==> src/rtl/ser_pkg.sv <==
// Shared types and defaults for the serial transmitter.
// S_PAR is only reachable when SER_PARITY_EN is defined.
package ser_pkg;

    typedef enum logic [1:0] {
        S_IDLE  = 2'd0,
        S_SHIFT = 2'd1,
        S_PAR   = 2'd2
    } state_t;

    localparam int SER_W_DEF = 8;

endpackage

==> src/rtl/ser_pend_buf.sv <==
// Single-entry holding register for the word queued behind the one being shifted.
module ser_pend_buf #(
    parameter int W = 8
) (
    input  logic         clk,
    input  logic         res,
    input  logic         load,
    input  logic         take,
    input  logic [W-1:0] din,
    output logic [W-1:0] dout,
    output logic         pend_vld
);

    logic [W-1:0] data_q, data_d;
    logic         vld_q, vld_d;

    always_comb begin
        data_d = data_q;
        vld_d  = vld_q;
        if (take) begin
            vld_d = 1'b0;
        end else if (load) begin
            data_d = din;
            vld_d  = 1'b1;
        end
    end

    always_ff @(posedge clk) begin
        if (res) begin
            data_q <= '0;
            vld_q  <= 1'b0;
        end else begin
            data_q <= data_d;
            vld_q  <= vld_d;
        end
    end

    assign dout     = data_q;
    assign pend_vld = vld_q;

endmodule

==> src/rtl/ser_tx_stream.sv <==
// Parallel-to-serial transmitter with one pending word; feeds the pattern detector.
// Optional even-parity bit after each word: define SER_PARITY_EN.
//
// state   | meaning
// S_IDLE  | no word active, SER_OUT at IDLE_LVL
// S_SHIFT | data bit cnt of the active word on SER_OUT
// S_PAR   | parity bit of the active word on SER_OUT
module ser_tx_stream
    import ser_pkg::*;
#(
    parameter int   W         = SER_W_DEF,
    parameter bit   MSB_FIRST = 1'b1,
    parameter logic IDLE_LVL  = 1'b1
) (
    input  logic         clk,
    input  logic         res,
    input  logic [W-1:0] DIN,
    input  logic         DIN_VLD,
    output logic         DIN_RDY,
    output logic         SER_OUT,
    output logic         SER_ACT,
    output logic         WORD_DONE
);

    localparam int            CW       = $clog2(W + 1);
    localparam logic [CW-1:0] CNT_LAST = CW'(W - 1);

    state_t         state_q, state_d;
    logic [W-1:0]   sh_q, sh_d;
    logic [CW-1:0]  cnt_q, cnt_d;
    logic           ser_q, ser_d;
    logic           pend_vld, pend_load, pend_take;
    logic [W-1:0]   pend_data;
    logic [W-1:0]   next_word;
    logic           accept, word_end, do_load;
`ifdef SER_PARITY_EN
    logic           par_q, par_d;
`endif

    function automatic logic first_bit(input logic [W-1:0] w);
        return MSB_FIRST ? w[W-1] : w[0];
    endfunction

    function automatic logic [W-1:0] shift_word(input logic [W-1:0] w);
        return MSB_FIRST ? (w << 1) : (w >> 1);
    endfunction

    assign DIN_RDY = !pend_vld && !res;
    assign accept  = DIN_VLD && DIN_RDY;

`ifdef SER_PARITY_EN
    assign word_end = (state_q == S_PAR);
`else
    assign word_end = (state_q == S_SHIFT) && (cnt_q == CNT_LAST);
`endif

    // Only a word arriving while the shifter is free bypasses the buffer.
    assign pend_load = accept && !((state_q == S_IDLE) || word_end);

    always_comb begin
        state_d   = state_q;
        sh_d      = sh_q;
        cnt_d     = cnt_q;
        ser_d     = ser_q;
        pend_take = 1'b0;
        next_word = DIN;
        do_load   = 1'b0;
`ifdef SER_PARITY_EN
        par_d     = par_q;
`endif

        if (state_q == S_IDLE) begin
            do_load = accept;
        end else if (word_end) begin
            if (pend_vld) begin
                do_load   = 1'b1;
                pend_take = 1'b1;
                next_word = pend_data;
            end else begin
                do_load = accept;
            end
        end

        if (do_load) begin
            state_d = S_SHIFT;
            ser_d   = first_bit(next_word);
            sh_d    = shift_word(next_word);
            cnt_d   = '0;
`ifdef SER_PARITY_EN
            par_d   = ^next_word;
`endif
        end else if (state_q == S_SHIFT && !word_end) begin
`ifdef SER_PARITY_EN
            if (cnt_q == CNT_LAST) begin
                state_d = S_PAR;
                ser_d   = par_q;
                cnt_d   = CW'(W);
            end else begin
                ser_d = first_bit(sh_q);
                sh_d  = shift_word(sh_q);
                cnt_d = cnt_q + 1'b1;
            end
`else
            ser_d = first_bit(sh_q);
            sh_d  = shift_word(sh_q);
            cnt_d = cnt_q + 1'b1;
`endif
        end else begin
            state_d = S_IDLE;
            ser_d   = IDLE_LVL;
            cnt_d   = '0;
        end
    end

    always_ff @(posedge clk) begin
        if (res) begin
            state_q <= S_IDLE;
            sh_q    <= '0;
            cnt_q   <= '0;
            ser_q   <= IDLE_LVL;
`ifdef SER_PARITY_EN
            par_q   <= 1'b0;
`endif
        end else begin
            state_q <= state_d;
            sh_q    <= sh_d;
            cnt_q   <= cnt_d;
            ser_q   <= ser_d;
`ifdef SER_PARITY_EN
            par_q   <= par_d;
`endif
        end
    end

    ser_pend_buf #(.W(W)) u_pend (
        .clk      (clk),
        .res      (res),
        .load     (pend_load),
        .take     (pend_take),
        .din      (DIN),
        .dout     (pend_data),
        .pend_vld (pend_vld)
    );

    assign SER_OUT   = ser_q;
    assign SER_ACT   = (state_q != S_IDLE);
    assign WORD_DONE = word_end;

endmodule

==> config.mk <==
export PLATFORM = ihp-sg13g2
export DESIGN_NAME = ser_tx_stream
export DESIGN_NICKNAME = d
export VERILOG_FILES = /design/src/rtl/ser_pkg.sv /design/src/rtl/ser_pend_buf.sv /design/src/rtl/ser_tx_stream.sv
export SDC_FILE = /design/constraint.sdc
export NUM_CORES = 1
export LEC_CHECK = 0
export ABC_CLOCK_PERIOD_IN_PS = 1100
export BUFFER_PORTS_ARGS = -buffer_cell sg13g2_buf_2
export CORE_AREA = 24 24 87 90
export CTS_BUF_LIST = sg13g2_buf_4
export DETAILED_ROUTE_END_ITERATION = 8
export DIE_AREA = 0 0 111 114
export PLACE_DENSITY = 0.77
export SYNTH_ARGS = -nofsm -noshare
export SYNTH_HDL_FRONTEND = slang
export SYNTH_SLANG_ARGS = --single-unit
==> constraint.sdc <==
create_clock -name clk -period 1.1 [get_ports clk]
set_clock_uncertainty 0.1 [all_clocks]
set_input_delay 0.11 -clock clk [delete_from_list [all_inputs] [get_ports clk]]
set_output_delay 0.11 -clock clk [all_outputs]
set_load 0.02 [all_outputs]
* After elaboration in Yosys (flattened, before gate mapping)
Cells that the tools add are included.
Storage, ports and cells: register bits 22, input bits 11
Cells by class: add/subtract/negate cells 1, equal/unequal tests 2, muxes and demuxes 15, bitwise logic cells 2, reduce and logical (&&, ||, !) cells 15
Operators by type and width (number):
- 8-bit two-way mux | 5
- 1-bit two-way mux | 10
- 1-bit logical AND | 5
- 4-bit by 1-bit adder with 4-bit output, second input constant | 1
- 4-bit by 3-bit == test with 1-bit output, second input constant | 1
- 1-bit logical NOT | 4
- 3-bit OR reduction | 1
- 2-bit logical NOT | 1
- 2-bit inequality test, second input constant | 1
- 1-bit inverter | 2
- 2-bit AND reduction | 1
- 2-bit nonzero test | 1
- 2-bit OR reduction | 1
- 1-bit logical OR | 1

* Logic depth before layout (Yosys ltp)
Gate-level depths: netlist of run 1.
depth in word-level cells 7, depth in mapped cells 6, depth with buffers taken out 4

* By module
Synthesis of run 1 repeated with hierarchy kept, for this count alone.
Unflattened totals: cells, all modules 129, area total of the unflattened synthesis 2204.3 sq um
Modules (own cells, without submodules):
- ser_tx_stream | instances 1, cells each 89, area each 1366.1 sq um, seq. area each 636.9 sq um
- ser_pend_buf | instances 1, cells each 40, area each 838.3 sq um, seq. area each 440.9 sq um

* Least setup slack after synthesis of run 1
Ideal clock, no wire load.
kind reg-to-reg, start point register state_q[0], end point register u_pend.data_q[0] (netlist: u_pend.dout[0]), library setup time 0.122 ns, arrival time 0.812 ns, required time 0.878 ns, slack 0.066 ns, cell stages (with the launch flop) 7, path buffers 2, cell sequence dfrbpq_1 > buf_8 > inv_1 > a21oi_2 > and2_1 > buf_8 > mux2_1
On the way: word-level cells in the longest chain between the ends 5
Ends and longest elaborated chain:
- from (decl) | line ser_tx_stream.sv:28 | state_t state_q, state_d;
- from (signal assigned) | line ser_tx_stream.sv:125 | state_q <= state_d;
- 1-bit logical AND / 2-bit logical NOT (equally long branches) | line ser_tx_stream.sv:54, ser_tx_stream.sv:58, ser_tx_stream.sv:72
- 1-bit two-way mux / 1-bit logical OR (equally long branches) | line ser_tx_stream.sv:74, ser_tx_stream.sv:58
- 1-bit two-way mux / 1-bit logical NOT (equally long branches) | line ser_tx_stream.sv:72, ser_tx_stream.sv:58
- 1-bit inverter (no line) / 1-bit logical AND (equally long branches)
- 2-bit AND reduction (no line) *
- to (signal assigned) | line ser_pend_buf.sv:33 | data_q <= data_d;
- to (decl) | line ser_pend_buf.sv:14 | logic [W-1:0] data_q, data_d;
Every way passes the cells marked *; elsewhere a longest branch is shown, timed or not. A chain may end at the register's enable or synchronous reset.

* Worst setup path after layout of run 1
start point register cnt_q[1], end point register sh_q[1]
On the way: word-level cells in the longest chain between the ends 5
Ends and longest elaborated chain:
- from (decl) | line ser_tx_stream.sv:30 | logic [CW-1:0] cnt_q, cnt_d;
- from (signal assigned) | line ser_tx_stream.sv:127 | cnt_q <= cnt_d;
- 4-bit by 3-bit == test with 1-bit output * | line ser_tx_stream.sv:54 | assign word_end = (state_q == S_SHIFT) && (cnt_q == CNT_LAST);
- 1-bit logical AND * | line ser_tx_stream.sv:54
- 8-bit two-way mux (tied with other cells) | line ser_tx_stream.sv:74 | end else if (word_end) begin
- 8-bit two-way mux (tied with other cells) | line ser_tx_stream.sv:72 | if (state_q == S_IDLE) begin
- 8-bit two-way mux / 2-bit nonzero test (equally long branches)
- to (signal assigned) | line ser_tx_stream.sv:118 | sh_q <= '0;
- to (signal assigned) | line ser_tx_stream.sv:126 | sh_q <= sh_d;
- to (decl) | line ser_tx_stream.sv:29 | logic [W-1:0] sh_q, sh_d;
Marks and branches as above.

==> results.yml, run 1 <==
logic_synthesis:
  synth_area_leader_cell: "dfrbpq_1"
  ys_ff_latch: 22
  synth.most_common_cell: "dfrbpq_1"
  synth.area.top_cells: "dfrbpq_1, mux2_1, nor3_1"
  ys.flop_type: "dfrbpq_1"
  synth_warnings: 1
  yosys.cell_types.count: 30
  ys_seq_area_share_pct: 51.1
  postSynthCellCount: 119
  synth_area_per_cell_um2: 17.7
  synth_area_mm2: 0.00211
  synthTopCellsByCount: "dfrbpq_1, nor2_1, nor3_1, o21ai_1"
  synth_top_area_share_pct: 51.1
outcome:
  violations: "negative setup slack"
  outcome: "finished, violations left"
pwr:
  vdd_drop_max_v: 0.00326
  pwr_density_cell_mw_per_mm2: 629
  finalPower_mw: 1.66
  power.leakage_nw: 85.8
finish:
  utilization_pct: 69.2
  drive_gt1_share_pct: 25.7
  final_net_count: 186
  syn_to_final_growth_pct: 24.9
  stdcell_area_mm2: 0.00263
  diodes: 0
  stdcell_count: 175
sta:
  max_clock_freq_ghz: 0.877
  finalMaxSlewViolations: 0
  holdWs_ns: 0.0156
  fin_ws_ns: -0.0397
  fin_crit_sh_pct: 104
  worstMarginPinSlew_ns: 0.210
  finalSetupViolCount: 1
  period_needed_ns: 1.14
  final_hold_viol_count: 0
  grt_setup_unrepaired: "yes"
  max-slew-margin-rel_pct: 91.6
  drv_fanout: 0
cts:
  cts_tree: "done"
  htree_levels: 2
  cts_buffers: 5
  clk_latency_ns: 0.19
  cts_sinks: 22
  root_buffer: "buf_4"
  path_clk_slew_ns: 0.05
  cts_max_path_buffers: 2
setup_path:
  crit_type: "flip-flop to flip-flop"
  path_max_fanout: 3
  critical-path-max-stage-delay_ns: 0.20
  cp.buffers_inverters: 2
  r2r_setup_slack_ns: -0.04
  crit_chain: "buf_2 > nand3_1 > buf_1 > nor4_1 > or3_2 > a21oi_1"
  cp.required_ns: 1.07
  critPathTopFamily: "simple AND/OR/NAND/NOR gates"
  arrival_ns: 1.11
  worst_setup_path_end_kind: "flip-flop"
  slowest_stage: "nor4_1"
  start_kind: "flip-flop"
min_path:
  hold_class: "input pin to flip-flop"
place:
  dp_hpwl_um: 2770
  placed_area_mm2: 0.00241
  gp_congestion: 0.469
  dp_cells: 159
  io_buffers: 14
drt:
  drt-total-wl_um: 3840
  drt_iter0_drc: 74
  vias_per_cell: 5.53
  ant_nets: 0
  wl_per_cell_um: 22.0
  num_vias: 967
  dr.pass1.iters: 4
  drc: 0
die:
  die_y_um: 114
  row_count: 16
  tap_cells: 0
  fp.dieW_um: 111
  initial_core_util_pct: 55.4
  io_pins: 15
  core-area_mm2: 0.00380
  die-area_mm2: 0.0127
grt:
  metal4_usage_pct: 0
  track_usage_pct: 4.41
  grt_pass1_vias: 1002
  grt.overflow.total: 0
  grt_pass1_wl_um: 5880
  antenna_found_initial: 0
  metal2_usage_pct: 11.6
  globalRoutemetal3Util_pct: 6.68
  gr-max-usage-layer: "Metal2"
  grt_max_degree: 9
flow_run:
  maxCapViolCount: 0
[path summary, 6_finish.rpt]
check                               from        endpoint  cells after the start
worst max-delay path            cnt_q[1]         sh_q[1]                      6
worst min-delay path              DIN[4]  u_pend.dout[4]                      2
worst max register to register  cnt_q[1]         sh_q[1]                      6
worst min register to register   sh_q[4]         sh_q[5]                      2
[cell usage in the layout, fill, tap and decap left out, drive strengths merged, types with 2 or more instances in the layout]
cell type,n
buf,40
tiehi,22
dfrbpq,22
nor2,12
nor3,10
o21ai,9
mux2,9
nor2b,8
nand2b,8
nand3,7
a221oi,6
a21oi,5
inv,4
nand2,3
or2,2
or3,2
[sequential cells by signal, summed over array words and instances, names as in the netlist]
name             flops
SER_OUT              1
cnt_q                4
sh_q                 7
state_q              1
u_pend.dout          8
u_pend.pend_vld      1
[layout make-up]
class	count	area, µm²
inverter	2	12.7
sequential	22	1090
multi-input combinational	86	920
tie	22	160
clock buffer	5	72.6
timing repair buffer	36	372
clock inverter	2	10.9
fill	188	1170
[layer usage]
layer | vias to the layer above | part of all wire [%] | wire length [µm]
Metal5 | - | 0 | 0
Metal4 | 0 | 4.5 | 172
Metal3 | 33 | 40 | 1520
Metal2 | 411 | 56 | 2150
Metal1 | 523 | - | -
[cells by family after synthesis]
group,share of synthesized area (%)
other,0.344
DFF,51.1
muxes,7.83
xor gates and xnor gates,1.38
buffers and inverters,5.51
AOI/OAI and AO/OA,10.4
and+or+nand+nor,23.4
[timing repair]
item,in CTS,in global routing
setup buffers,5,3
hold endpoints to repair,0,1
setup endpoints to repair,9,9
pin swaps,3,6
resized for setup,8,6
hold buffers,0,1
[report_power, final]
| group | internal, mW | switching, mW |
|---|---|---|
| sequential | 1.13 | 0.0159 |
| clock | 0.173 | 0.172 |
| combinational | 0.0794 | 0.0845 |
[metrics by stage]
step	setup WS (ns)	setup TNS (ns)
after floorplan	0.0664	0
after global placement	0.00966	0
after detailed placement	-0.0437	-0.303
after CTS	-0.00898	-0.00898
after global routing	-0.111	-0.259
final	-0.0397	-0.0397
(Power assumes the default switching activity.)
==> run 2: changes to the inputs <==
--- a/config.mk
+++ b/config.mk
@@ -11,6 +11,7 @@
 export CTS_BUF_LIST = sg13g2_buf_4
 export DETAILED_ROUTE_END_ITERATION = 8
 export DIE_AREA = 0 0 111 114
+export GPL_TIMING_DRIVEN = 0
 export PLACE_DENSITY = 0.77
 export SYNTH_ARGS = -nofsm -noshare
 export SYNTH_HDL_FRONTEND = slang
==> results.yml, run 2 (synthesis results as in run 1) <==
sta:
  fin_crit_sh_pct: 99.5
  max_clock_freq_ghz: 0.914
  worstMarginPinSlew_ns: 0.187
  final_hold_viol_count: 0
  fin_ws_ns: 0.00567
  max-slew-margin-rel_pct: 92.6
  grt_setup_unrepaired: "yes"
  finalSetupViolCount: 0
  finalMaxSlewViolations: 0
  drv_fanout: 0
  period_needed_ns: 1.09
  tns_ns: 0
setup_path:
  cp.required_ns: 1.08
  crit_type: "flip-flop to flip-flop"
  start_kind: "flip-flop"
  worst_setup_path_end_kind: "flip-flop"
  arrival_ns: 1.07
  path_max_fanout: 8
drt:
  dr.pass1.iters: 4
  drc: 0
  drt-total-wl_um: 4280
  vias_per_cell: 5.84
  drt_iter0_drc: 98
  wl_per_cell_um: 23.4
  ant_nets: 0
  num_vias: 1069
finish:
  final_cell_mix: "tiehi, dfrbpq_1, buf_1"
  drive_gt1_share_pct: 24.6
  largest_register_ff_count: 8
  utilization_pct: 73.2
  diodes: 0
  final_net_count: 194
  syn_to_final_growth_pct: 32.1
  final_common_cell: "tiehi"
grt:
  metal4_usage_pct: 0
  grt_max_degree: 9
  track_usage_pct: 4.66
  gr-max-usage-layer: "Metal2"
  metal2_usage_pct: 12.6
  grt_pass1_wl_um: 6300
  grt_pass1_vias: 1036
  antenna_found_initial: 0
  grt.overflow.total: 0
  globalRoutemetal3Util_pct: 6.85
place:
  gp_congestion: 0.471
  place_ws_ns: -0.176
  dp_hpwl_um: 2870
  io_buffers: 14
die:
  die_y_um: 114
  initial_core_util_pct: 55.4
  row_count: 16
  tap_cells: 0
  core-area_mm2: 0.00380
  io_pins: 15
  fp.dieW_um: 111
  die-area_mm2: 0.0127
cts:
  cts_sinks: 22
  clk_latency_ns: 0.19
  cts_max_path_buffers: 2
  root_buffer: "buf_4"
  cts_buffers: 5
  htree_levels: 2
  path_clk_slew_ns: 0.05
  cts_tree: "done"
pwr:
  vdd_drop_max_v: 0.00417
  power.leakage_nw: 83.0
  pwr_density_cell_mw_per_mm2: 610
  finalPower_mw: 1.70
outcome:
  outcome: "finished, final reports clean"
min_path:
  hold_class: "input pin to flip-flop"
flow_run:
  maxCapViolCount: 0
-- run 2: cell count changes in the layout (fill, tap and decap cells not counted), sizes merged --
cell,change
buf,+8
-- run 2: final timing paths --
check | slack, ns | end | depth (start not counted) | start
worst max-delay path | 0.006 | u_pend.dout[6] | 6 | cnt_q[0]
worst max register to register | 0.006 | u_pend.dout[6] | 6 | cnt_q[0]
worst min-delay path | 0.01 | u_pend.dout[1] | 2 | DIN[1]
worst min register to register | 0.23 | sh_q[4] | 2 | sh_q[3]
-- run 2: report_power, final --
group          switching [mW]  internal, mW  total [mW]
Combinational          0.0987         0.101       0.200
Sequential             0.0169          1.13        1.15
Clock                   0.177         0.173       0.350
Total                   0.293          1.41        1.70
-- run 2: worst max-delay path: stages, from the launching register on --
cell      delay [ns]
dfrbpq_2        0.20
and3_2          0.15
buf_1           0.10
a21oi_2         0.09
and2_1          0.11
buf_8           0.09
mux2_1          0.13
-- run 2: cell type report --
class / instances / area, µm²
Clock inverter: 2 / 10.9
Clock buffer: 5 / 72.6
Sequential cell: 22 / 1090
Inverter: 2 / 12.7
Timing Repair Buffer: 37 / 406
Fill cell: 174 / 1020
Multi-Input combinational cell: 86 / 929
Tie cell: 22 / 160
Buffer: 7 / 109
-- run 2: per-stage QoR --
step	instances	hold slack [ns]	cell area (µm²)
detailed placement	161	0.207	2440
finish	183	0.0129	2790
global route	183	0.00352	2790
global placement	154	0.197	2390
CTS	173	0.00630	2660
floorplan	140	0.139	2260
-- run 2: repair_timing --
item                                    CTS  global route
setup buffers                             5            10
endpoints found under the setup margin   11            16
hold endpoints to repair                  0             1
hold buffers                              0             1
pin swaps                                 5             9
gates resized for setup                  16             7
-- run 2: layer usage --
layer / wire, µm / share of wire (%)
Metal3: 1700 / 40
Metal5: 0 / 0
Metal2: 2260 / 53
Metal4: 321 / 7.5
==> run 3: changes to the inputs <==
--- a/config.mk
+++ b/config.mk
@@ -5,7 +5,7 @@
 export SDC_FILE = /design/constraint.sdc
 export NUM_CORES = 1
 export LEC_CHECK = 0
-export ABC_CLOCK_PERIOD_IN_PS = 1100
+export ABC_CLOCK_PERIOD_IN_PS = 1200
 export BUFFER_PORTS_ARGS = -buffer_cell sg13g2_buf_2
 export CORE_AREA = 24 24 87 90
 export CTS_BUF_LIST = sg13g2_buf_4
==> constraint.sdc (replaced) <==
create_clock -name clk -period 1.2 [get_ports clk]
set_clock_uncertainty 0.1 [all_clocks]
set_input_delay 0.06 -clock clk [delete_from_list [all_inputs] [get_ports clk]]
set_output_delay 0.06 -clock clk [all_outputs]
set_load 0.02 [all_outputs]
==> results.yml, run 3 (synthesis results as in run 1) <==
outcome:
  outcome: "finished, final reports clean"
pwr:
  sw_frac_of_total_pct: 16.6
  p_seq_share_pct: 68.0
  pwr_density_cell_mw_per_mm2: 566
  power.leakage_nw: 84.0
  clkPwrFrac_pct: 20.6
  switching_power_mw: 0.257
  vdd_drop_max_v: 0.00269
  p_comb_share_pct: 11.4
  power.internal_mw: 1.29
place:
  place_ws_ns: -0.0761
  io_buffers: 14
  dp_cells: 161
  dp_hpwl_um: 2870
  gp_congestion: 0.471
sta:
  worstMarginPinSlew_ns: 0.170
  finalMaxSlewViolations: 0
  period_needed_ns: 1.12
  fin_crit_sh_pct: 93.3
  finalSetupViolCount: 0
  grt_setup_unrepaired: "no"
  max-slew-margin-rel_pct: 93.2
  drv_fanout: 0
  holdWs_ns: 0.0975
  max_clock_freq_ghz: 0.893
  fin_ws_ns: 0.0807
  final_hold_viol_count: 0
setup_path:
  path_max_fanout: 8
  crit_top_cell: "buf_2"
  rr_endpoint: "sh_q[2]"
  critPathTopFamily: "simple AND/OR/NAND/NOR gates"
  arrival_ns: 0.96
  worst_setup_path_end_kind: "output pin"
  crit_type: "flip-flop to output pin"
  start_kind: "flip-flop"
  cp.buffers_inverters: 2
  cp.required_ns: 1.04
  r2r_cells: 8
  crit_chain: "and3_2 > nand2_2 > buf_2 > nor2_2 > buf_2"
  slowest_stage: "dfrbpq_2"
  r2r_start: "u_pend.pend_vld"
  critical-path-max-stage-delay_ns: 0.22
  r2r_setup_slack_ns: 0.09
drt:
  drt-total-wl_um: 3810
  drt_iter0_drc: 83
  vias_per_cell: 5.50
  dr_wl_metal4_um: 90
  ant_nets: 0
  dr.pass1.iters: 4
  wl_per_cell_um: 21.3
  num_vias: 985
  wl_metal2_um: 2130
  drc: 0
  wl_metal3_um: 1580
cts:
  cts_max_path_buffers: 2
  htree_levels: 2
  clk_latency_ns: 0.19
  cts_sinks: 22
  cts_buffers: 5
  path_clk_slew_ns: 0.05
  cts_tree: "done"
  root_buffer: "buf_4"
grt:
  antenna_found_initial: 0
  track_usage_pct: 4.58
  grt_max_degree: 9
  grt_pass1_vias: 1057
  grt_pass1_wl_um: 6270
  grt.overflow.total: 0
min_path:
  hp-start: "res"
  hold_class: "input pin to flip-flop"
  min_to: "u_pend.dout[5]"
  holdPathStages: 4
die:
  io_pins: 15
  tap_cells: 0
  fp.dieW_um: 111
  die_y_um: 114
  core-area_mm2: 0.00380
  die-area_mm2: 0.0127
  initial_core_util_pct: 55.4
  row_count: 16
finish:
  final_cell_mix: "tiehi, dfrbpq_1, buf_2"
  final_common_cell: "tiehi"
  syn_to_final_growth_pct: 29.7
  diodes: 0
  final.fill_count: 183
  multiInputGateArea_um2: 911
  drive_gt1_share_pct: 22.3
  regArea_mm2: 0.00108
  largest_register_ff_count: 8
  stdcell_count: 179
  final_net_count: 190
flow_run:
  maxCapViolCount: 0
==> run 3: changes by cell type in the layout (fill, tap and decap cells not counted), sizes merged <==
cell,delta
dlygate4sd3,+9
buf,-13
==> run 3: metal layers <==
layer	up-vias	part of all wire, %	global-route usage (%)
Metal1	531	-	-
Metal2	440	56	12.3
Metal3	14	42	6.79
Metal4	0	2.4	0
Metal5	-	0	0
==> run 3: final cells by class <==
class	count	area share, %
repair buffers	32	14.0
flip-flops and latches	22	39.5
multi-input cells	86	33.3
clock inverters	2	0.398
plain buffers	8	3.78
inverters	2	0.464
clock buffers	5	2.65
tie cells	22	5.84
==> run 3: power groups by stage <==
stage	clock (mW)	combinational, mW	sequential, mW
detailed placement	0	0.146	1.06
global placement	0	0.138	1.06
CTS	0.331	0.167	1.05
floorplan	0	0.100	1.06
global route	0.368	0.195	1.05
finish	0.319	0.177	1.05
==> run 3: per-stage QoR <==
| stage | util (%) | TNS (ns) | cell area, µm² | power [mW] |
|---|---|---|---|---|
| finish | 71.9 | 0 | 2730 | 1.55 |
| CTS | 70.8 | 0 | 2690 | 1.55 |
| global placement | 62.8 | 0 | 2390 | 1.20 |
| global route | 71.9 | 0 | 2730 | 1.62 |
| detailed placement | 64.1 | -0.265 | 2440 | 1.21 |
| floorplan | - | 0 | 2260 | 1.16 |
==> run 3: worst register-to-register path, stage by stage, from the launching register on <==
cell      delay (ns)
dfrbpq_1        0.18
buf_2           0.09
buf_8           0.09
buf_2           0.09
buf_4           0.11
nand3_1         0.07
o21ai_1         0.06
a221oi_1        0.06
nor3_1          0.12
==> run 3: worst max path at each step <==
stage,start,endpoint,depth (start not counted)
finish,cnt_q[0],WORD_DONE,5
global route,cnt_q[0],WORD_DONE,5
CTS,u_pend.pend_vld,sh_q[5],8
detailed placement,u_pend.pend_vld,sh_q[2],8
global placement,state_q[0],u_pend.dout[3],6
floorplan,state_q[0],u_pend.dout[0],6
==> run 3: what timing repair did <==
item | in CTS | in global routing
hold buffers | 10 | 0
cloned | 0 | 0
pin swaps | 0 | 2
endpoints found under the setup margin | 8 | 8
setup buffers | 0 | 1
gates resized for setup | 3 | 7
hold endpoints to repair | 10 | 0
